Note: the PDK is modified. The flow below ran on ASAP7 with modified .lib files, in which the cells' delays, pin capacitances and power were randomly rescaled. The results are therefore not those of the original ASAP7. The other PDK files (.lef, .gds, wire RC) are unchanged.

## config.mk

```make
export PLATFORM = asap7
export DESIGN_NAME = pattern_matcher_flat
export DESIGN_NICKNAME = d
export VERILOG_FILES = /design/src/rtl/pattern_matcher_pkg.sv /design/src/rtl/pattern_matcher_if.sv /design/src/rtl/pattern_matcher_sat_counter.sv /design/src/rtl/pattern_matcher.sv /design/src/flat_wrapper.sv
export SDC_FILE = /design/constraint.sdc
export NUM_CORES = 1
export LEC_CHECK = 0
export BC_NLDM_LIB_FILES = /design/modified/asap7sc7p5t_AO_RVT_FF_nldm_211120.lib /design/modified/asap7sc7p5t_INVBUF_RVT_FF_nldm_220122.lib /design/modified/asap7sc7p5t_OA_RVT_FF_nldm_211120.lib /design/modified/asap7sc7p5t_SIMPLE_RVT_FF_nldm_211120.lib /design/modified/asap7sc7p5t_SEQ_RVT_FF_nldm_220123.lib
export BUFFER_PORTS_ARGS = -buffer_cell BUFx2_ASAP7_75t_R
export CAP_MARGIN = 30
export CORE_MARGIN = 1.5
export CORE_UTILIZATION = 50
export CORNER = BC
export CTS_CLUSTER_DIAMETER = 30
export DETAILED_ROUTE_END_ITERATION = 8
export GPL_ROUTABILITY_DRIVEN = 0
export GPL_TIMING_DRIVEN = 0
export HOLD_SLACK_MARGIN = 5.0
export PLACE_DENSITY = 0.73
export SYNTH_ARGS = -nofsm -noshare
export SYNTH_HDL_FRONTEND = slang
export SYNTH_SLANG_ARGS = --single-unit
```

## constraint.sdc

```tcl
# times in ps, capacitances in fF
create_clock -name clk -period 468 [get_ports clk]
set_input_delay 46.8 -clock clk [delete_from_list [all_inputs] [get_ports clk]]
set_output_delay 46.8 -clock clk [all_outputs]
set_load 0.5 [all_outputs]
```

## src/rtl/pattern_matcher_pkg.sv

```systemverilog
// Shared constants and helpers for the serial sequence-detector family.
// No logic; elaboration-time values only.
// Default pattern length / counter width and the fill-counter width rule.
package pattern_matcher_pkg;

    localparam int DEF_PAT_LEN = 3;
    localparam int DEF_CNT_W   = 8;

    // Fill counts 0..pat_len inclusive, so it needs room for pat_len+1 values.
    function automatic int fill_w(input int pat_len);
        return $clog2(pat_len + 1);
    endfunction

endpackage

```

## src/rtl/pattern_matcher_if.sv

```systemverilog
// Bundle of serial-input, control and status signals of the pattern matcher.
// Pure wiring, no latency.
// No backpressure: bit_valid qualifies bit_in, the matcher always accepts.
interface pattern_matcher_if
    import pattern_matcher_pkg::*;
#(
    parameter int PAT_LEN = DEF_PAT_LEN,
    parameter int CNT_W   = DEF_CNT_W
);
    localparam int FW = fill_w(PAT_LEN);

    logic               bit_in;
    logic               bit_valid;
    logic [PAT_LEN-1:0] pattern;
    logic               load;
    logic               overlap;
    logic               clr_count;
    logic               seq_detected;
    logic [CNT_W-1:0]   match_count;
    logic [FW-1:0]      fill;

    // Stimulus side: drives the serial stream and controls.
    modport master (
        output bit_in, bit_valid, pattern, load, overlap, clr_count,
        input  seq_detected, match_count, fill
    );

    // Matcher side.
    modport slave (
        input  bit_in, bit_valid, pattern, load, overlap, clr_count,
        output seq_detected, match_count, fill
    );

endinterface

```

## src/rtl/pattern_matcher_sat_counter.sv

```systemverilog
// Saturating up-counter with synchronous clear; clear plus increment yields 1.
// Count updates on the same edge that samples inc/clr.
// No backpressure; holds at all-ones instead of wrapping.
module sat_counter #(
    parameter int W = 8
) (
    input  logic         clk,
    input  logic         rst,
    input  logic         inc,
    input  logic         clr,
    output logic [W-1:0] count
);
    localparam logic [W-1:0] CNT_MAX = '1;

    logic [W-1:0] cnt_q;
    logic [W-1:0] cnt_d;

    // Next count: clear wins over the old value but still counts a same-cycle event.
    always_comb begin
        cnt_d = cnt_q;
        if (clr) begin
            cnt_d = inc ? W'(1) : '0;
        end else if (inc && (cnt_q != CNT_MAX)) begin
            cnt_d = cnt_q + W'(1);
        end
    end

    // Count register with asynchronous reset.
    always_ff @(posedge clk or posedge rst) begin
        if (rst) begin
            cnt_q <= '0;
        end else begin
            cnt_q <= cnt_d;
        end
    end

    assign count = cnt_q;

endmodule

```

## src/rtl/pattern_matcher.sv

```systemverilog
// Serial bit-pattern detector: shift-register history compared against a loadable pattern.
// seq_detected pulses the cycle after the bit that completes a match; count updates on that edge.
// No backpressure: every bit with bit_valid=1 is consumed unless load is high the same cycle.
module pattern_matcher
    import pattern_matcher_pkg::*;
#(
    parameter int                 PAT_LEN   = DEF_PAT_LEN,
    parameter int                 CNT_W     = DEF_CNT_W,
    parameter logic [PAT_LEN-1:0] PAT_RESET = PAT_LEN'(3'b101)
) (
    input  logic              clk,
    input  logic              rst,
    pattern_matcher_if.slave  io
);
    localparam int            FW       = fill_w(PAT_LEN);
    localparam logic [FW-1:0] FILL_MAX = FW'(PAT_LEN);

    logic [PAT_LEN-1:0] pat_q,  pat_d;
    logic [PAT_LEN-1:0] hist_q, hist_d;
    logic [FW-1:0]      fill_q, fill_d;
    logic               seq_q,  seq_d;

    logic [PAT_LEN-1:0] hist_upd;
    logic [FW-1:0]      fill_upd;
    logic               accept;
    logic               match;

    // Match evaluation on the would-be history, plus next-state for all matcher registers.
    always_comb begin
        // A bit presented together with load is dropped: the new pattern starts clean.
        accept   = io.bit_valid & ~io.load;
        hist_upd = {hist_q[PAT_LEN-2:0], io.bit_in};
        fill_upd = (fill_q == FILL_MAX) ? fill_q : fill_q + FW'(1);
        match    = accept && (hist_upd == pat_q) && (fill_upd == FILL_MAX);

        pat_d  = pat_q;
        hist_d = hist_q;
        fill_d = fill_q;
        seq_d  = match;

        if (io.load) begin
            pat_d  = io.pattern;
            hist_d = '0;
            fill_d = '0;
        end else if (accept) begin
            hist_d = hist_upd;
            // Non-overlapping mode only needs fill cleared; stale history bits
            // cannot complete a match until PAT_LEN fresh bits refill it.
            fill_d = (match && !io.overlap) ? '0 : fill_upd;
        end
    end

    // Matcher state registers with asynchronous reset.
    always_ff @(posedge clk or posedge rst) begin
        if (rst) begin
            pat_q  <= PAT_RESET;
            hist_q <= '0;
            fill_q <= '0;
            seq_q  <= 1'b0;
        end else begin
            pat_q  <= pat_d;
            hist_q <= hist_d;
            fill_q <= fill_d;
            seq_q  <= seq_d;
        end
    end

    sat_counter #(
        .W (CNT_W)
    ) u_match_cnt (
        .clk   (clk),
        .rst   (rst),
        .inc   (match),
        .clr   (io.clr_count),
        .count (io.match_count)
    );

    assign io.seq_detected = seq_q;
    assign io.fill         = fill_q;

endmodule

```

## src/flat_wrapper.sv

```systemverilog
// flat-port wrapper written by rule: the top's interface ports become plain ports
module pattern_matcher_flat import pattern_matcher_pkg::*;
#(
    parameter int                 PAT_LEN   = DEF_PAT_LEN,
    parameter int                 CNT_W     = DEF_CNT_W,
    parameter logic [PAT_LEN-1:0] PAT_RESET = PAT_LEN'(3'b101)
)
  (clk, rst, io_bit_in, io_bit_valid, io_pattern, io_load, io_overlap, io_clr_count, io_seq_detected, io_match_count, io_fill);
  pattern_matcher_if #(.PAT_LEN(PAT_LEN), .CNT_W(CNT_W)) io_i ();
  input  logic clk;
  input  logic rst;
  input wire logic [$bits(io_i.bit_in)-1:0] io_bit_in;
  input wire logic [$bits(io_i.bit_valid)-1:0] io_bit_valid;
  input wire logic [$bits(io_i.pattern)-1:0] io_pattern;
  input wire logic [$bits(io_i.load)-1:0] io_load;
  input wire logic [$bits(io_i.overlap)-1:0] io_overlap;
  input wire logic [$bits(io_i.clr_count)-1:0] io_clr_count;
  output wire logic [$bits(io_i.seq_detected)-1:0] io_seq_detected;
  output wire logic [$bits(io_i.match_count)-1:0] io_match_count;
  output wire logic [$bits(io_i.fill)-1:0] io_fill;
  assign io_i.bit_in = io_bit_in;
  assign io_i.bit_valid = io_bit_valid;
  assign io_i.pattern = io_pattern;
  assign io_i.load = io_load;
  assign io_i.overlap = io_overlap;
  assign io_i.clr_count = io_clr_count;
  assign io_seq_detected = io_i.seq_detected;
  assign io_match_count = io_i.match_count;
  assign io_fill = io_i.fill;
  pattern_matcher #(.PAT_LEN(PAT_LEN), .CNT_W(CNT_W), .PAT_RESET(PAT_RESET)) u_core (.clk(clk), .rst(rst), .io(io_i));
endmodule
```

## asap7_excerpts/config.mk

```make
# Some lines of asap7/config.mk
# The design's config.mk overrides what is set with ?=.
export DONT_USE_CELLS          = *x1p*_ASAP7* *xp*_ASAP7*
export DONT_USE_CELLS          += SDF* ICG*
export IO_PLACER_H             ?= M4
export IO_PLACER_V             ?= M5
export MIN_ROUTING_LAYER       ?= M2
export MIN_CLK_ROUTING_LAYER   ?= M4
export MAX_ROUTING_LAYER       ?= M7
```

## asap7_excerpts/tech.lef

```lef
# Some lines of asap7/lef/asap7_tech_1x_201209.lef
LAYER M2
  TYPE ROUTING ;
  DIRECTION HORIZONTAL ;
  WIDTH 0.018 ;
  PITCH 0.045 0.036 ;
END M2
LAYER M3
  TYPE ROUTING ;
  DIRECTION VERTICAL ;
  PITCH 0.036 ;
  WIDTH 0.018 ;
END M3
LAYER M4
  TYPE ROUTING ;
  DIRECTION HORIZONTAL ;
  PITCH 0.048 ;
  WIDTH 0.024 ;
END M4
LAYER M5
  TYPE ROUTING ;
  DIRECTION VERTICAL ;
  PITCH 0.048 ;
  WIDTH 0.024 ;
END M5
LAYER M6
  TYPE ROUTING ;
  DIRECTION HORIZONTAL ;
  PITCH 0.064 ;
  WIDTH 0.032 ;
END M6
LAYER M7
  TYPE ROUTING ;
  DIRECTION VERTICAL ;
  PITCH 0.064 ;
  WIDTH 0.032 ;
  TYPE ROUTING ;
  DIRECTION VERTICAL ;
END M7
# Some lines of asap7/lef/asap7sc7p5t_28_R_1x_220121a.lef
SITE asap7sc7p5t
  CLASS CORE ;
  SIZE 0.054 BY 0.270 ;
END asap7sc7p5t
```

## asap7_excerpts/setRC.tcl

```tcl
# Some lines of asap7/setRC.tcl
# Resistance in kohm and capacitance in fF, per um of wire. Final timing uses extracted values instead.
set_layer_rc -layer M2 -resistance 4.62311E-02 -capacitance 1.84542E-01
set_layer_rc -layer M3 -resistance 3.63251E-02 -capacitance 1.53955E-01
set_layer_rc -layer M4 -resistance 2.03083E-02 -capacitance 1.89434E-01
set_layer_rc -layer M5 -resistance 1.93005E-02 -capacitance 1.71593E-01
set_layer_rc -layer M6 -resistance 1.18619E-02 -capacitance 1.76146E-01
set_layer_rc -layer M7 -resistance 1.25311E-02 -capacitance 1.47030E-01
set_wire_rc -signal -resistance 3.23151E-02 -capacitance 1.73323E-01
set_wire_rc -clock -resistance 5.13971E-02 -capacitance 1.44549E-01
```

## asap7_excerpts/modified/cells.lib

```liberty
/* Modified .lib (not the original ASAP7 values) */
/* Excerpt of the modified library that the flow read. It holds, for a selection of cell families,
   the type with the most instances after synthesis of the first run. It also covers part of the
   worst setup path after synthesis of the first run. Some of that path's arcs have their delay
   table, with only the index points near the path's slews and loads. Further tables are examples,
   with their first few index points only. Units and nominal conditions, the same in each file, are
   given once. Everything else is left out. */
/* /design/modified/asap7sc7p5t_AO_RVT_FF_nldm_211120.lib (modified) */
library (asap7sc7p5t_AO_RVT_FF_nldm_211120) {
  delay_model : table_lookup;
  capacitive_load_unit (1,ff);
  leakage_power_unit : "1pW";
  time_unit : "1ps";
  voltage_unit : "1V";
  nom_voltage : 0.77;
  lu_table_template (delay_template_7x7_x1) {
    variable_1 : input_net_transition;
    variable_2 : total_output_net_capacitance;
  }
  cell (AO21x1_ASAP7_75t_R) {
    area : 0.08748;
    leakage_power () {
      value : 124.663;
    }
    pin (Y) {
      direction : output;
      function : "(A1 * A2) + (B)";
    }
    pin (A1) {
      direction : input;
      capacitance : 0.601408;
    }
    pin (A2) {
      direction : input;
      capacitance : 0.615148;
    }
    pin (B) {
      direction : input;
      capacitance : 0.615429;
    }
  }
  cell (AOI21x1_ASAP7_75t_R) {
    area : 0.11664;
    pin (Y) {
      direction : output;
      function : "(!A1 * !B) + (!A2 * !B)";
      timing () {
        related_pin : "A2";
        timing_sense : negative_unate;
        timing_type : combinational;
        cell_rise (delay_template_7x7_x1) {
          index_1 ("10, 20, 40");
          index_2 ("0.72, 1.44, 2.88");
          values ( \
            "7.02037, 8.53024, 11.4886", \
            "8.4676, 10.2121, 13.4103", \
            "10.5495, 12.6629, 16.3844" \
          );
        }
      }
    }
    pin (A1) {
      direction : input;
      capacitance : 1.2026;
    }
    pin (A2) {
      direction : input;
      capacitance : 1.05708;
    }
    pin (B) {
      direction : input;
      capacitance : 1.20437;
    }
  }
}
/* /design/modified/asap7sc7p5t_INVBUF_RVT_FF_nldm_220122.lib (modified) */
library (asap7sc7p5t_INVBUF_RVT_FF_nldm_211120) {
  lu_table_template (delay_template_7x7_x1) {
    variable_1 : input_net_transition;
    variable_2 : total_output_net_capacitance;
  }
  power_lut_template (power_template_7x7_x1) {
    variable_1 : input_transition_time;
    variable_2 : total_output_net_capacitance;
  }
  cell (BUFx6f_ASAP7_75t_R) {
    area : 0.1458;
    leakage_power () {
      value : 250.493;
    }
    pin (Y) {
      direction : output;
      function : "A";
      timing () {
        related_pin : "A";
        timing_sense : positive_unate;
        timing_type : combinational;
        cell_rise (delay_template_7x7_x1) {
          index_1 ("5, 10");
          index_2 ("2.88, 5.76");
          values ( \
            "9.61446, 11.0753", \
            "10.9695, 12.423" \
          );
        }
      }
    }
    pin (A) {
      direction : input;
      capacitance : 1.42648;
    }
  }
  cell (INVx1_ASAP7_75t_R) {
    area : 0.04374;
    leakage_power () {
      value : 63.9278;
    }
    pin (Y) {
      direction : output;
      function : "!A";
      timing () {
        related_pin : "A";
        timing_sense : negative_unate;
        timing_type : combinational;
        cell_rise (delay_template_7x7_x1) {
          index_1 ("5, 10");
          index_2 ("0.72, 1.44, 2.88");
          values ( \
            "5.45694, 7.53187, 11.5949", \
            "7.00985, 9.29875, 13.3435" \
          );
        }
      }
      internal_power () {
        related_pin : "A";
        rise_power (power_template_7x7_x1) {
          index_1 ("5, 10, 20");
          index_2 ("0.72, 1.44");
          values ( \
            "0.148308, 0.152744", \
            "0.142795, 0.145465", \
            "0.144721, 0.145764" \
          );
        }
      }
    }
    pin (A) {
      direction : input;
      capacitance : 0.813622;
    }
  }
}
/* /design/modified/asap7sc7p5t_OA_RVT_FF_nldm_211120.lib (modified) */
library (asap7sc7p5t_OA_RVT_FF_nldm_211120) {
  lu_table_template (delay_template_7x7_x1) {
    variable_1 : input_net_transition;
    variable_2 : total_output_net_capacitance;
  }
  cell (OA21x2_ASAP7_75t_R) {
    area : 0.10206;
    leakage_power () {
      value : 127.864;
    }
    pin (Y) {
      direction : output;
      function : "(A1 * B) + (A2 * B)";
      timing () {
        related_pin : "A1";
        timing_sense : positive_unate;
        timing_type : combinational;
        cell_rise (delay_template_7x7_x1) {
          index_1 ("5, 10");
          index_2 ("1.44, 2.88");
          values ( \
            "13.0975, 15.2166", \
            "14.3213, 16.441" \
          );
        }
      }
    }
    pin (A1) {
      direction : input;
      capacitance : 0.822415;
    }
    pin (A2) {
      direction : input;
      capacitance : 0.862492;
    }
    pin (B) {
      direction : input;
      capacitance : 0.846307;
    }
  }
}
/* /design/modified/asap7sc7p5t_SIMPLE_RVT_FF_nldm_211120.lib (modified) */
library (asap7sc7p5t_SIMPLE_RVT_FF_nldm_250407) {
  lu_table_template (delay_template_7x7) {
    variable_1 : input_net_transition;
    variable_2 : total_output_net_capacitance;
  }
  power_lut_template (power_template_7x7) {
    variable_1 : input_transition_time;
    variable_2 : total_output_net_capacitance;
  }
  cell (AND5x1_ASAP7_75t_R) {
    area : 0.11664;
    cell_leakage_power : 54.6205;
    leakage_power () {
      value : 54.6205;
    }
    pin (Y) {
      direction : output;
      function : "(A * B * C * D * E)";
      timing () {
        related_pin : "A";
        timing_sense : positive_unate;
        timing_type : combinational;
        cell_rise (delay_template_7x7) {
          index_1 ("5, 10, 20");
          index_2 ("5.76, 11.52");
          values ( \
            "32.4989, 45.8826", \
            "33.4664, 46.8406", \
            "35.5837, 48.9709" \
          );
        }
      }
    }
    pin (A) {
      direction : input;
      capacitance : 0.577097;
    }
    pin (B) {
      direction : input;
      capacitance : 0.53146;
    }
    pin (C) {
      direction : input;
      capacitance : 0.530019;
    }
    pin (D) {
      direction : input;
      capacitance : 0.52969;
    }
    pin (E) {
      direction : input;
      capacitance : 0.571613;
    }
  }
  cell (NAND2x1_ASAP7_75t_R) {
    area : 0.08748;
    cell_leakage_power : 140.934;
    leakage_power () {
      value : 140.934;
    }
    pin (Y) {
      direction : output;
      function : "(!A) + (!B)";
      timing () {
        related_pin : "A";
        timing_sense : negative_unate;
        timing_type : combinational;
        cell_rise (delay_template_7x7) {
          index_1 ("5, 10, 20");
          index_2 ("0.72, 1.44");
          values ( \
            "8.84063, 11.1232", \
            "10.7091, 13.0053", \
            "14.0155, 16.7476" \
          );
        }
      }
    }
    pin (A) {
      direction : input;
      capacitance : 1.14372;
    }
    pin (B) {
      direction : input;
      capacitance : 1.14538;
    }
  }
  cell (NOR2x1_ASAP7_75t_R) {
    area : 0.08748;
    cell_leakage_power : 80.7363;
    leakage_power () {
      value : 80.7363;
    }
    pin (Y) {
      direction : output;
      function : "(!A * !B)";
      timing () {
        related_pin : "A";
        timing_sense : negative_unate;
        timing_type : combinational;
        cell_rise (delay_template_7x7) {
          index_1 ("5, 10");
          index_2 ("0.72, 1.44");
          values ( \
            "4.73646, 6.05516", \
            "5.58723, 6.94802" \
          );
        }
      }
      internal_power () {
        related_pin : "B";
        rise_power (power_template_7x7) {
          index_1 ("5, 10");
          index_2 ("0.72, 1.44");
          values ( \
            "0.576949, 0.590283", \
            "0.562125, 0.573182" \
          );
        }
      }
    }
    pin (A) {
      direction : input;
      capacitance : 1.5579;
    }
    pin (B) {
      direction : input;
      capacitance : 1.57899;
    }
  }
  cell (OR3x1_ASAP7_75t_R) {
    area : 0.08748;
    pin (Y) {
      direction : output;
      function : "(A) + (B) + (C)";
      timing () {
        related_pin : "C";
        timing_sense : positive_unate;
        timing_type : combinational;
        cell_fall (delay_template_7x7) {
          index_1 ("20, 40");
          index_2 ("1.44, 2.88");
          values ( \
            "29.8674, 34.9796", \
            "33.0299, 38.2897" \
          );
        }
      }
    }
    pin (A) {
      direction : input;
      capacitance : 0.941321;
    }
    pin (B) {
      direction : input;
      capacitance : 0.882989;
    }
    pin (C) {
      direction : input;
      capacitance : 0.930626;
    }
  }
  cell (OR4x1_ASAP7_75t_R) {
    area : 0.10206;
    cell_leakage_power : 120.873;
    leakage_power () {
      value : 120.873;
    }
    pin (Y) {
      direction : output;
      function : "(A) + (B) + (C) + (D)";
      timing () {
        related_pin : "D";
        timing_sense : positive_unate;
        timing_type : combinational;
        cell_fall (delay_template_7x7) {
          index_1 ("5, 10, 20, 40, 80");
          index_2 ("0.72, 1.44, 2.88");
          values ( \
            "30.5729, 34.0261, 39.6745", \
            "31.5269, 34.9776, 40.62", \
            "33.3343, 36.7945, 42.4367", \
            "36.1862, 39.7199, 45.4434", \
            "40.2737, 43.9012, 49.7676" \
          );
        }
      }
    }
    pin (A) {
      direction : input;
      capacitance : 0.945979;
    }
    pin (B) {
      direction : input;
      capacitance : 0.883649;
    }
    pin (C) {
      direction : input;
      capacitance : 0.881761;
    }
    pin (D) {
      direction : input;
      capacitance : 0.907838;
    }
  }
  cell (TIEHIx1_ASAP7_75t_R) {
    area : 0.04374;
    cell_leakage_power : 1.1416;
    leakage_power () {
      value : 1.1416;
    }
    pin (H) {
      direction : output;
      function : "1";
    }
  }
  cell (XOR2x2_ASAP7_75t_R) {
    area : 0.16038;
    cell_leakage_power : 222.385;
    leakage_power () {
      value : 222.385;
    }
    pin (Y) {
      direction : output;
      function : "(A * !B) + (!A * B)";
      timing () {
        related_pin : "A";
        timing_sense : non_unate;
        timing_type : combinational;
        cell_rise (delay_template_7x7) {
          index_1 ("5, 10, 20");
          index_2 ("1.44, 2.88");
          values ( \
            "18.7767, 20.8782", \
            "19.9694, 22.0742", \
            "22.0438, 24.1503" \
          );
        }
      }
    }
    pin (A) {
      direction : input;
      capacitance : 1.43399;
    }
    pin (B) {
      direction : input;
      capacitance : 1.55771;
    }
  }
}
/* /design/modified/asap7sc7p5t_SEQ_RVT_FF_nldm_220123.lib (modified) */
library (asap7sc7p5t_SEQ_RVT_FF_nldm_220123) {
  lu_table_template (delay_template_7x7) {
    variable_1 : input_net_transition;
    variable_2 : total_output_net_capacitance;
  }
  power_lut_template (passive_power_template_7x1) {
    variable_1 : input_transition_time;
  }
  cell (DFFASRHQNx1_ASAP7_75t_R) {
    area : 0.37908;
    leakage_power () {
      value : 207.831;
    }
    pin (QN) {
      direction : output;
      function : "IQN";
      timing () {
        related_pin : "CLK";
        timing_sense : non_unate;
        timing_type : rising_edge;
        cell_fall (delay_template_7x7) {
          index_1 ("5, 10, 20");
          index_2 ("2.88, 5.76");
          values ( \
            "40.6782, 49.0592", \
            "42.0162, 50.3947", \
            "44.4562, 52.8351" \
          );
        }
      }
    }
    pin (CLK) {
      direction : input;
      capacitance : 0.689318;
      internal_power () {
        when : "(!D * !RESETN * !SETN * !QN)";
        rise_power (passive_power_template_7x1) {
          index_1 ("5, 10");
          values ( \
            "0.31443, 0.30988" \
          );
        }
      }
    }
    pin (D) {
      direction : input;
      capacitance : 0.854098;
    }
    pin (RESETN) {
      direction : input;
      capacitance : 1.09999;
    }
    pin (SETN) {
      direction : input;
      capacitance : 1.59531;
    }
    ff (IQN,IQNN) {
      clear : "!SETN";
      clocked_on : "CLK";
      next_state : "!D";
      preset : "!RESETN";
    }
  }
}
```

# results with the modified .lib
# == After elaboration in Yosys (flattened, before gate mapping) ==
# Index checks and enable logic that the tools add are counted.
# word_totals
reg_bits,16
out_inout_bits,11
word_cells,29
# op_classes
n_addsub,2
n_eq_ne,4
mux,9
n_bitwise,2
n_reduce_logical,7
# ops
op,count
$mux 8,2
$mux 2,6
$add 8x1->8 const B,1
$ne 8x8->1 const B,1
$eq 2x2->1 const B,2
$logic_and 1x1->1,4
$reduce_bool 2->1,2
$eq 3x3->1,1
$add 2x1->2 const B,1
$and 1x1->1,1
$logic_not 1->1,1
$mux 1,1
$not 1->1,1

# == Logic depth before layout (Yosys ltp) ==
# Gate-level depths: netlist of the first run.
# depth
depth_word,8
mapped_depth,5
ltp_nobuf,4

# == By module ==
# Synthesis of the first run repeated with hierarchy kept, for this count alone.
# unflattened
cells_unflattened,91
area_unflattened_um2,12.772
# by_module_without_submodules
mod,instances,cells_each,area_per_inst_um2,seq_area_each_um2
sat_counter,1,51,6.867,3.033
pattern_matcher,1,40,5.905,3.033

# == Least setup slack after synthesis of the first run ==
# OpenSTA, ideal clock, no wires.
# synth_path
kind,flip-flop to flip-flop
start,register u_core.u_match_cnt.cnt_q[2] (netlist: u_core.u_match_cnt.count[2])
end,register u_core.u_match_cnt.cnt_q[7] (netlist: u_core.u_match_cnt.count[7])
setup_time_ps,13.1
arrival_time_ps,163.9
setup_slack_ps,291.0
path_stages_with_launch,5
n_path_buf,0
path_cell_list,DFFASRHQNx1 > OR3x1 > OR4x1 > OR4x1 > AOI21x1
# synth_between
elab_chain_cells,3
word_cells_on_any_way,6
classes_between,1 x add/sub; 1 x eq/ne; 2 x mux; 2 x reduce/logical
# synth_lines
element,line,text
from (decl),pattern_matcher_sat_counter.sv:15,logic [W-1:0] cnt_q;
from (signal assigned),pattern_matcher_sat_counter.sv:33,cnt_q <= cnt_d;
$add 8x1->8 / $ne 8x8->1 (equally long branches),"pattern_matcher_sat_counter.sv:24, pattern_matcher_sat_counter.sv:23",
$mux 8 / $logic_and 1x1->1 (equally long branches),pattern_matcher_sat_counter.sv:23,end else if (inc && (cnt_q != CNT_MAX)) begin
$mux 8 / $reduce_bool 2->1 (equally long branches),--,
# Several ways; a longest one is shown, not always the timed one. The select of a mux whose other input is x is not followed.
# A chain may end at the register's enable or synchronous reset.

# == Final worst setup path of the first run ==
# Ends and elaborated chain as after synthesis.

# == Cells and area after synthesis of the first run, for the excerpt's cell types ==
# synth_cells_by_type
cell_type,count,total_area_um2
DFFASRHQNx1,16,6.065
INVx1,16,0.700
NOR2x1,6,0.525
OA21x2,5,0.510
OR4x1,5,0.510
NAND2x1,5,0.437
AND5x1,3,0.350
AO21x1,3,0.262
OR3x1,3,0.262
XOR2x2,2,0.321
BUFx6f,2,0.292
AOI21x1,2,0.233
TIEHIx1,1,0.044
types not in the excerpt (20),30,3.937
total,99,14.449

# == Worst setup path after synthesis of the first run, arc by arc ==
# OpenSTA, ideal clock, no wires.
# synth_launch
kind,flip-flop to flip-flop
launch_clk_at_ps,0.0
# synth_path_arcs
cell_type,arc,edge_in_out,input_transition_ps,load_fF,cell_delay_ps
DFFASRHQNx1,CLK to QN,rise to fall,0.0,5.38,46.6
OR3x1,C to Y,fall to fall,33.6,2.54,36.0
OR4x1,D to Y,fall to fall,21.3,1.84,38.5
OR4x1,D to Y,fall to fall,19.1,1.06,34.8
AOI21x1,A2 to Y,fall to rise,14.4,0.85,8.0
# synth_capture
arrival_time_ps,163.9
required_time_ps,454.9
setup_slack_ps,291.0

# results with the modified .lib
==> metrics.txt, run 1 <==
cts repair resizes 0; final WL 266 um; num ports 21; Post-CTS Hold Buffers 0; Crit path arrival time 205 ps; TritonCTS buffer count 3; Placement Setup Slack 275 ps; GRT M4 Usage 2.32%; share of the synthesized area in the top cell type 42.0%; first-pass GRT wire length 454 um; post-synthesis compound-gate area fraction 19.2%; final net count 148; DP HPWL 209 um; Die X 8.38 um; unrepaired setup endpoints after global routing no; Yosys reg bits 16; Slew headroom 55.8%; asr flop ratio synth 100%; Period minus WS final 187 ps; CP bufs+invs 0; Die Ht 8.38 um; Clock transition at path regs 22 ps; total negative slack 0 ps; share of cells above drive strength 1 35.3%; setup slack, reg-to-reg 281 ps; Initial DRC Count 19; post-route setup slack 281 ps; Clock Sinks 16; Synth warnings 1; Hold Fails Final Rpt 0; Avg Inst Size Synth 0.146 um^2; cell row count 19; sequential share of the synthesized area 42.0%; predominant post-synthesis flop cell DFFASRHQNx1; GRT M2 Usage 9.84%; CORE AREA 27.4 um^2; CP Cell Sequence OR3x1 > OR4x1 > OR4x1 > AOI21x1; xor and xnor area share after synthesis 3.33%; global route overflow 0; n_diodes 0; Critical Path End Type flop; cell family with most CP delay simple AND/OR/NAND/NOR gates; maximum VDD drop 2.11 mV; required time worst endpoint 486 ps; Post-CTS Setup Bufs 0; crit path kind reg -> reg; PD cells 4570 mW/mm^2; CP dominant cell by count OR4x1; critical path's slowest cell DFFASRHQNx1; Post-Syn Instances 99; simple-gate share of the synthesized area 25.6%; Worst R2R Path Depth 4; Slew @ Worst Pin 141 ps; Vias 1,050; hold depth 2; Synth Cell Area 14.4 um^2; # DRC 0; CTS tree done; post-synth cell types 33; worst skew pair latency 29 ps; Max Cap Viol 0; CTS max path bufs 2; largest family of logic cells by synthesized area simple AND/OR/NAND/NOR gates; busiest layer in global routing M3; Max Freq 5360 MHz; GRT Util Overall 4.98%; IO buf count 19; CP max FO 5; Final Cycle Share 39.9%; fin. max-slew vios 0; adder-cell area share of the yosys netlist 0%; Leak Pwr 0.0108 uW; clk_skew 2.62 ps; P&R area growth vs syn 23.3%; Critical Path Stages 4; grt M3 use 10.2%; Area contributors post-synth DFFASRHQNx1 (42%), INVx1 (4.8%), NOR2x1 (3.6%); largest area contributor in the netlist DFFASRHQNx1; drt pass-1 iters 4; vias in the first global route 1,062; die area 70.1 um^2; Initial Utilization 52.7%; crit-path max cell delay 53 ps; # setup viols final 0; CTS H-Tree Depth 1; wire length per cell 1.53 um; most instantiated cells after synthesis DFFASRHQNx1 (16), INVx1 (16), NOR2x1 (6); worst hold-check path type in -> reg; Root Driver BUFx2; antenna-violating nets left 0; largest net degree at the start of global routing 17; status finished, final reports clean; Vias/cell 6.03; CP Launch Type flop
==> routing by layer <==
metal	routed length, um	vias to the layer above
M7	0	-
M2	94	587
M6	0	0
M3	139	48
M5	8	0
M1	-	404
M4	24	11
==> worst register-to-register path, stage delays in order, from the launching register on <==
cell and delay [ps]:
DFFASRHQNx1 53, OR3x1 39, OR4x1 40, OR4x1 36, AOI21x1 9
==> stage by stage <==
step	area [um^2]	utilization, %	hold WS (ps)	instances	total power, uW
after CTS	17.8	65.0	25.5	174	81.2
final	17.8	65.0	25.2	174	81.4
after global placement	17.6	64.2	39.3	171	54.5
after detailed placement	17.6	64.2	39.8	171	54.7
after global routing	17.8	65.0	24.8	174	84.5
after floorplan	15.1	-	37.5	114	51.0
==> flip-flops by register name (all words and copies together) (netlist names) <==
name,cells
u_core.u_match_cnt.count,8
u_core.pat_q,3
u_core.hist_q,2
u_core.io.fill,2
u_core.io.seq_detected,1
==> logic make-up after synthesis <==
logic type	count (synthesis)
and+or+nand+nor	36
buffers and inverters	22
AOI/OAI and AO/OA	21
DFF	16
xor gates and xnor gates	3
other	1
==> path summary, 6_finish.rpt <==
check,start,to
min,io_clr_count,u_core.u_match_cnt.count[7]$_DFFE_PP0P_
max in group asynchronous,rst,u_core.pat_q[2]$_DFFE_PP1P_
min reg2reg,u_core.u_match_cnt.count[7]$_DFFE_PP0P_,u_core.u_match_cnt.count[7]$_DFFE_PP0P_
min in group asynchronous,rst,u_core.u_match_cnt.count[7]$_DFFE_PP0P_
max reg2reg,u_core.u_match_cnt.count[2]$_DFFE_PP0P_,u_core.u_match_cnt.count[7]$_DFFE_PP0P_
max,u_core.u_match_cnt.count[2]$_DFFE_PP0P_,u_core.u_match_cnt.count[7]$_DFFE_PP0P_
==> cell type report <==
type | instances | area [um^2]
buffer | 6 | 0.685
multi-input combinational | 60 | 6.95
fill | 163 | 9.61
timing repair buffer | 19 | 1.39
tie | 16 | 0.700
inverter | 16 | 0.700
sequential | 16 | 6.07
tap | 38 | 1.11
clock buffer | 3 | 0.219
==> power by group <==
group | internal (uW) | total, uW | leakage (uW) | switching (uW)
registers | 32.4 | 34.3 | 0.00184 | 1.88
logic | 7.06 | 19.5 | 0.00882 | 12.4
clock network | 7.69 | 27.6 | 0.000125 | 19.9
total | 47.1 | 81.4 | 0.0108 | 34.2
==> cells in the final DEF, fill, tap and decap left out, types with 3 or more instances in the layout <==
cell	Yosys	final
BUFx2	1	23
INVx1	16	16
DFFASRHQNx1	16	16
TIEHIx1	1	16
NOR2x1	6	6
OR4x1	5	5
OA21x2	5	5
NAND2x1	5	5
OA211x2	4	4
OR3x1	3	3
OR5x1	3	3
AND5x1	3	3
AO21x1	3	3
Power figures use the tool's default switching activity.
==> inputs of run 2 (changes only) <==
- PLACE_DENSITY: 0.73 -> 0.76
- clock period: 468 -> 164 ps (I/O delays scaled with it)
# results with the modified .lib
==> run 2 against run 1 <==
Against the previous run: the run now ends with setup timing unresolved; register-to-register slack got worse by 290 ps; hold slack worse by 20 ps; design area up 8.6%; first-iteration DRC count up 5.3%; combinational power grew to 3.1 times the previous value; sequential power increased to 2.8 times the previous value; total power increased to 3.2 times the previous value; sequential share of layout area shrank 2.7 points; critical path depth grew 1; largest power group is now the clock network; highest routed layer unchanged.
==> metrics.txt, run 2 (synthesized netlist as in run 1, its figures left out) <==
Clock transition at path regs 24 ps (+2 ps); Placement Setup Slack -17.7 ps (-293 ps); maximum VDD drop 6.38 mV (+200%); Initial Utilization 52.7% (unchanged); Max Cap Viol 0 (unchanged); drt pass-1 iters 2 (-2); Final Cycle Share 105% (+65 points); Crit path arrival time 192 ps (-13 ps); CP dominant cell by count OR4x1; WL M3 161 um (+16%); CTS max path bufs 2 (unchanged); cell row count 19 (unchanged); vias in the first global route 1,067 (+0.47%); Critical Path End Type flop; M2 wire length 104 um (+11%); global route overflow 0 (unchanged); commonest non-fill, non-tap cell in the layout BUFx2; R2R Path Start u_core.u_match_cnt.count[1]$_DFFE_PP0P_; setup slack, reg-to-reg -7 ps (-289 ps); wire length per cell 1.58 um (+3.6%); Slew @ Worst Pin 144 ps (+2.24 ps); # DRC 0 (unchanged); fin. max-slew vios 0 (unchanged); CTS H-Tree Depth 1 (unchanged); total negative slack -28.7 ps (-28.7 ps); Vias 1,122 (+6.9%); worst skew pair latency 31 ps (about the same); unrepaired setup endpoints after global routing yes; failing checks setup timing; CP max FO 4 (-1); M4 wire len 20 um (-17%); status finished with violations; cell family with most CP delay simple AND/OR/NAND/NOR gates; Die X 8.38 um (unchanged); crit path kind reg -> reg; CP Cell Sequence BUFx6f > OR3x1 > OR4x1 > OR4x1 > AOI21x1; Fin Hold WS 5.68 ps (-19.6 ps); hold depth 3 (+1); antenna-violating nets left 0 (unchanged); Switch Pwr 104 uW (+200%); share of cells above drive strength 1 44.2% (+8.9 points); final net count 165 (+11%); CTS tree done; Die Ht 8.38 um (unchanged); Vias/cell 5.84 (-3.2%); sw frac 39.9% (-2.2 points); Post-Layout Cell Count 192 (+10%); CORE AREA 27.4 um^2 (unchanged); Hold Fails Final Rpt 0 (unchanged); PD cells 13,400 mW/mm^2 (+190%); post-route setup slack -7.46 ps (-289 ps); n_diodes 0 (unchanged); Leak Pwr 0.0126 uW (+17%); DP HPWL 209 um (-0.14%); P&R area growth vs syn 33.9%; die area 70.1 um^2 (unchanged); Pint 156 uW (+230%); Hold Crit Endpoint u_core.pat_q[2]$_DFFE_PP1P_; first-pass GRT wire length 489 um (+7.7%); IO buf count 19 (unchanged); Slew headroom 55.1% (-0.70 points); num ports 21 (unchanged); Worst R2R Path Depth 5 (+1); worst hold-check path type in -> reg; Root Driver BUFx2; reg2reg end u_core.u_match_cnt.count[7]$_DFFE_PP0P_; Period minus WS final 171 ps (-15.1 ps); Combinational Power Share 23.4% (-0.6 points); clk_skew 2.91 ps (+0.294 ps); total power 260 uW (+220%); GRT Util Overall 5.46% (+0.49 points); Max Freq 5830 MHz (+8.8%); # placed instances 171 (unchanged); commonest cells after routing, fill and taps aside BUFx2 (32), INVx1 (16), DFFASRHQNx1 (16), TIEHIx1 (16), BUFx3 (9); Max Used Layer M5; Flop pwr share 37.6% (-4.5 points); final WL 304 um (+14%); crit-path max cell delay 40 ps (-14 ps); Hold Path Origin io_pattern[2]; Clock Sinks 16 (unchanged); TritonCTS buffer count 3 (unchanged); Clk pwr share 39.0% (+5.1 points); Initial DRC Count 20 (+1); required time worst endpoint 184 ps (-302 ps); CP bufs+invs 1 (+1); largest net degree at the start of global routing 17 (unchanged); # setup viols final 7 (+7); flip-flop count of the largest register after layout 8 (unchanged); critical path's slowest cell DFFASRHQNx1; CP Launch Type flop
## run 2: per-stage QoR
| stage | utilization (%) | area, um^2 |
|---|---|---|
| detailed placement | 64.2 | 17.6 |
| global placement | 64.2 | 17.6 |
| CTS | 69.4 | 19.0 |
| finish | 70.5 | 19.3 |
| floorplan | - | 15.1 |
| global route | 70.5 | 19.3 |
## run 2: cell type report
cell class,count,area (um^2)
Sequential cell,16,6.07
Fill cell,149,8.08
Timing Repair Buffer,36,2.74
Tap cell,38,1.11
Multi-Input combinational cell,60,6.98
Tie cell,16,0.700
Buffer,6,0.685
Clock buffer,4,0.365
Inverter,16,0.700
## run 2: power groups by stage
stage,registers [uW],logic (uW),clock network (uW)
2_1_floorplan,100,45.4,0
3_3_place_gp,100,54.9,0
3_5_place_dp,101,55.6,0
4_1_cts,97.7,59.2,102
5_1_grt,98.2,63.6,107
6_report,97.7,60.9,101
## run 2: worst register-to-register path: cells and delay by family (launching register included)
kind	cells	stage delay, ps
AO/OA/AOI/OAI	1	9
buffers and inverters	1	14
flip-flops	1	40
AND/OR/NAND/NOR	3	100
## run 2: routing by layer
metal	track usage, %	vias to the layer above
M7	0	-
M6	0	0
M5	2.24	0
M4	1.73	17
M3	11.9	60
M2	10.6	606
M1	-	439
## run 2: what timing repair did
action,4_1_cts,5_1_grt
hold buffers,6,3
setup buffers,7,1
pin swaps,10,7
setup endpoints to repair,8,7
gates resized for setup,2,0
gates cloned,0,0
hold endpoints to repair,9,3
## run 2: worst max-delay path by stage
stage,end,depth (start not counted),slack (ps),startpoint
4_1_cts,u_core.u_match_cnt.count[7]$_DFFE_PP0P_,5,-7,u_core.u_match_cnt.count[1]$_DFFE_PP0P_
3_5_place_dp,u_core.u_match_cnt.count[7]$_DFFE_PP0P_,4,-18,u_core.u_match_cnt.count[2]$_DFFE_PP0P_
5_1_grt,u_core.u_match_cnt.count[6]$_DFFE_PP0P_,5,-11,u_core.u_match_cnt.count[0]$_DFFE_PP0P_
6_report,u_core.u_match_cnt.count[7]$_DFFE_PP0P_,5,-7,u_core.u_match_cnt.count[1]$_DFFE_PP0P_
3_3_place_gp,u_core.u_match_cnt.count[7]$_DFFE_PP0P_,4,-17,u_core.u_match_cnt.count[2]$_DFFE_PP0P_
2_1_floorplan,u_core.u_match_cnt.count[7]$_DFFE_PP0P_,4,-9,u_core.u_match_cnt.count[2]$_DFFE_PP0P_
==> inputs of run 3 (changes only) <==
- CORE_MARGIN: 1.5 -> 1.2
# results with the modified .lib
==> run 3 against run 2 <==
Against the previous run: the flow still finishes with violations (setup timing); non-clock buffer count rose by 10; combinational power is 6.2% higher; hold slack improved by 7.2 ps; largest cell class unchanged; largest power group unchanged.
==> metrics.txt, run 3 (synthesized netlist as in run 1, its figures left out) <==
Slew headroom 55.2% (+0.11 points); cell family with most CP delay simple AND/OR/NAND/NOR gates; Initial Utilization 53.2% (+0.54 points); Pint 159 uW (+1.6%); Filler Cells Inserted 135 (-9.4%); maximum VDD drop 7.39 mV (+16%); wire length per cell 1.47 um (-7.1%); reg2reg end u_core.u_match_cnt.count[7]$_DFFE_PP0P_; IO buf count 19 (unchanged); TritonCTS buffer count 3 (unchanged); CTS H-Tree Depth 1 (unchanged); Critical Path Stages 5 (unchanged); post-layout util 74.4% (+3.9 points); commonest non-fill, non-tap cell in the layout BUFx2; flip-flop count of the largest register after layout 8 (unchanged); CP Cell Sequence BUFx6f > OR3x1 > OR4x1 > OR4x1 > AOI21x1; Clk pwr share 38.9% (about the same); GRT Util Overall 6.41% (+0.95 points); crit path kind reg -> reg; CP dominant cell by count OR4x1; failing checks setup timing; Clock Sinks 16 (unchanged); end of the critical path u_core.u_match_cnt.count[7]$_DFFE_PP0P_; post-route setup slack -6.62 ps (+0.844 ps); sw frac 40.2% (+0.31 points); Period minus WS final 171 ps (-0.844 ps); drt pass-1 iters 4 (+2); # setup viols final 6 (-1); first-pass GRT wire length 485 um (-0.82%); Max Freq 5860 MHz (+0.49%); grt M3 use 11.7% (-0.19 points); Clock transition at path regs 23 ps (about the same); Vias 1,172 (+4.5%); busiest layer in global routing M2; worst skew pair latency 31 ps (about the same); # placed instances 171 (unchanged); Fin Hold WS 12.9 ps (+7.22 ps); Root Driver BUFx2; final net count 175 (+6.1%); unrepaired setup endpoints after global routing yes; fin. max-slew vios 0 (unchanged); CP max FO 4 (unchanged); cell row count 19 (unchanged); n_diodes 0 (unchanged); Switch Pwr 107 uW (+2.9%); worst hold-check path type in -> reg; P&R area growth vs syn 39.9%; CP Launch Type flop; area of the multi-input gates 6.98 um^2 (unchanged); status finished with violations; Worst R2R Path Depth 5 (unchanged); commonest cells after routing, fill and taps aside BUFx2 (35), INVx1 (16), BUFx3 (16), DFFASRHQNx1 (16), TIEHIx1 (16); vias in the first global route 1,102 (+3.3%); total power 266 uW (+2.1%); R2R Path Start u_core.u_match_cnt.count[0]$_DFFE_PP0P_; FF/Latch Area 6.07 um^2 (unchanged); Combinational Power Share 24.4% (+1.0 points); antenna-violating nets left 0 (unchanged); required time worst endpoint 185 ps (about the same); CTS max path bufs 2 (unchanged); Die Ht 7.78 um (-7.2%); GRT M2 Usage 13.4% (+2.8 points); Hold Fails Final Rpt 0 (unchanged); GRT M4 Usage 2.78% (+1.0 points); Post-Layout Cell Count 202 (+5.2%); final WL 297 um (-2.3%); critical path's slowest cell DFFASRHQNx1; CP bufs+invs 1 (unchanged); largest net degree at the start of global routing 17 (unchanged); die area 60.5 um^2 (-14%); total negative slack -27.0 ps (+1.73 ps); CTS tree done; Initial DRC Count 37 (+85%); Vias/cell 5.80 (-0.71%); Slew @ Worst Pin 143 ps (-0.361 ps); CORE AREA 27.1 um^2 (-1.0%); Final Cycle Share 104% (-0.51 points); PD cells 13,100 mW/mm^2 (-2.3%); Leak Pwr 0.0138 uW (+9.3%); Flop pwr share 36.7% (-0.9 points); CP startpoint u_core.u_match_cnt.count[0]$_DFFE_PP0P_; crit-path max cell delay 40 ps (about the same); share of cells above drive strength 1 47.6% (+3.4 points); # DRC 0 (unchanged); Critical Path End Type flop; Max Cap Viol 0 (unchanged); global route overflow 0 (unchanged); clk_skew 2.82 ps (-0.0923 ps); Crit path arrival time 192 ps (about the same); DP HPWL 195 um (-6.7%); Die X 7.78 um (-7.2%); num ports 21 (unchanged); setup slack, reg-to-reg -7 ps (about the same); Hold Path Origin io_clr_count
==> run 3: cell types whose count changed in the layout (fill, tap and decap cells not counted) <==
cell    change
BUFx3       +7
BUFx6f      +1
BUFx2       +3
BUFx4f      -1
==> run 3: worst min-delay path, stage by stage <==
cell and delay, ps:
BUFx2 9, BUFx3 12, NOR2x1 5, OA21x2 13
==> run 3: final cells by class <==
type | count | share of cell area [%]
tap | 38 | 5.48
inverter | 16 | 3.46
timing repair buffer | 46 | 17.7
clock buffer | 4 | 1.80
multi-input combinational | 60 | 34.6
tie | 16 | 3.46
sequential | 16 | 30.0
buffer | 6 | 3.54
==> run 3: per-stage QoR <==
stage	area (um^2)	setup slack [ps]
final	20.2	-6.62
after global routing	20.2	-9.97
after CTS	19.7	-6.58
after detailed placement	17.6	-16.5
after global placement	17.6	-16.6
after floorplan	15.1	-9.16
==> run 3: power groups by stage <==
stage	sequential (uW)	clock (uW)	combinational, uW
finish	97.6	103	64.7
global route	97.9	109	67.8
CTS	97.6	104	62.2
detailed placement	101	0	55.7
global placement	100	0	55.1
floorplan	100	0	45.4
==> run 3: how the worst min path moves through the flow <==
stage	endpoint	slack (ps)	depth (start not counted)
5_1_grt	u_core.hist_q[0]$_DFFE_PP0P_	11	3
6_report	u_core.u_match_cnt.count[0]$_DFFE_PP0P_	13	4
3_5_place_dp	u_core.u_match_cnt.count[7]$_DFFE_PP0P_	28	2
2_1_floorplan	u_core.pat_q[0]$_DFFE_PP1P_	20	1
4_1_cts	u_core.pat_q[0]$_DFFE_PP1P_	5	3
3_3_place_gp	u_core.u_match_cnt.count[7]$_DFFE_PP0P_	28	2
==> run 3: metal layers <==
layer	vias up	routed length [um]
M4	13	45
M1	459	-
M7	-	0
M6	0	0
M5	0	18
M3	93	131
M2	607	101
==> run 3: timing repair <==
item / in CTS / in global routing
hold buffers: 9 / 3
gates resized for setup: 3 / 0
hold endpoints to repair: 11 / 3
cloned: 0 / 0
endpoints found under the setup margin: 8 / 8
setup buffers: 12 / 3
pin swaps: 9 / 8
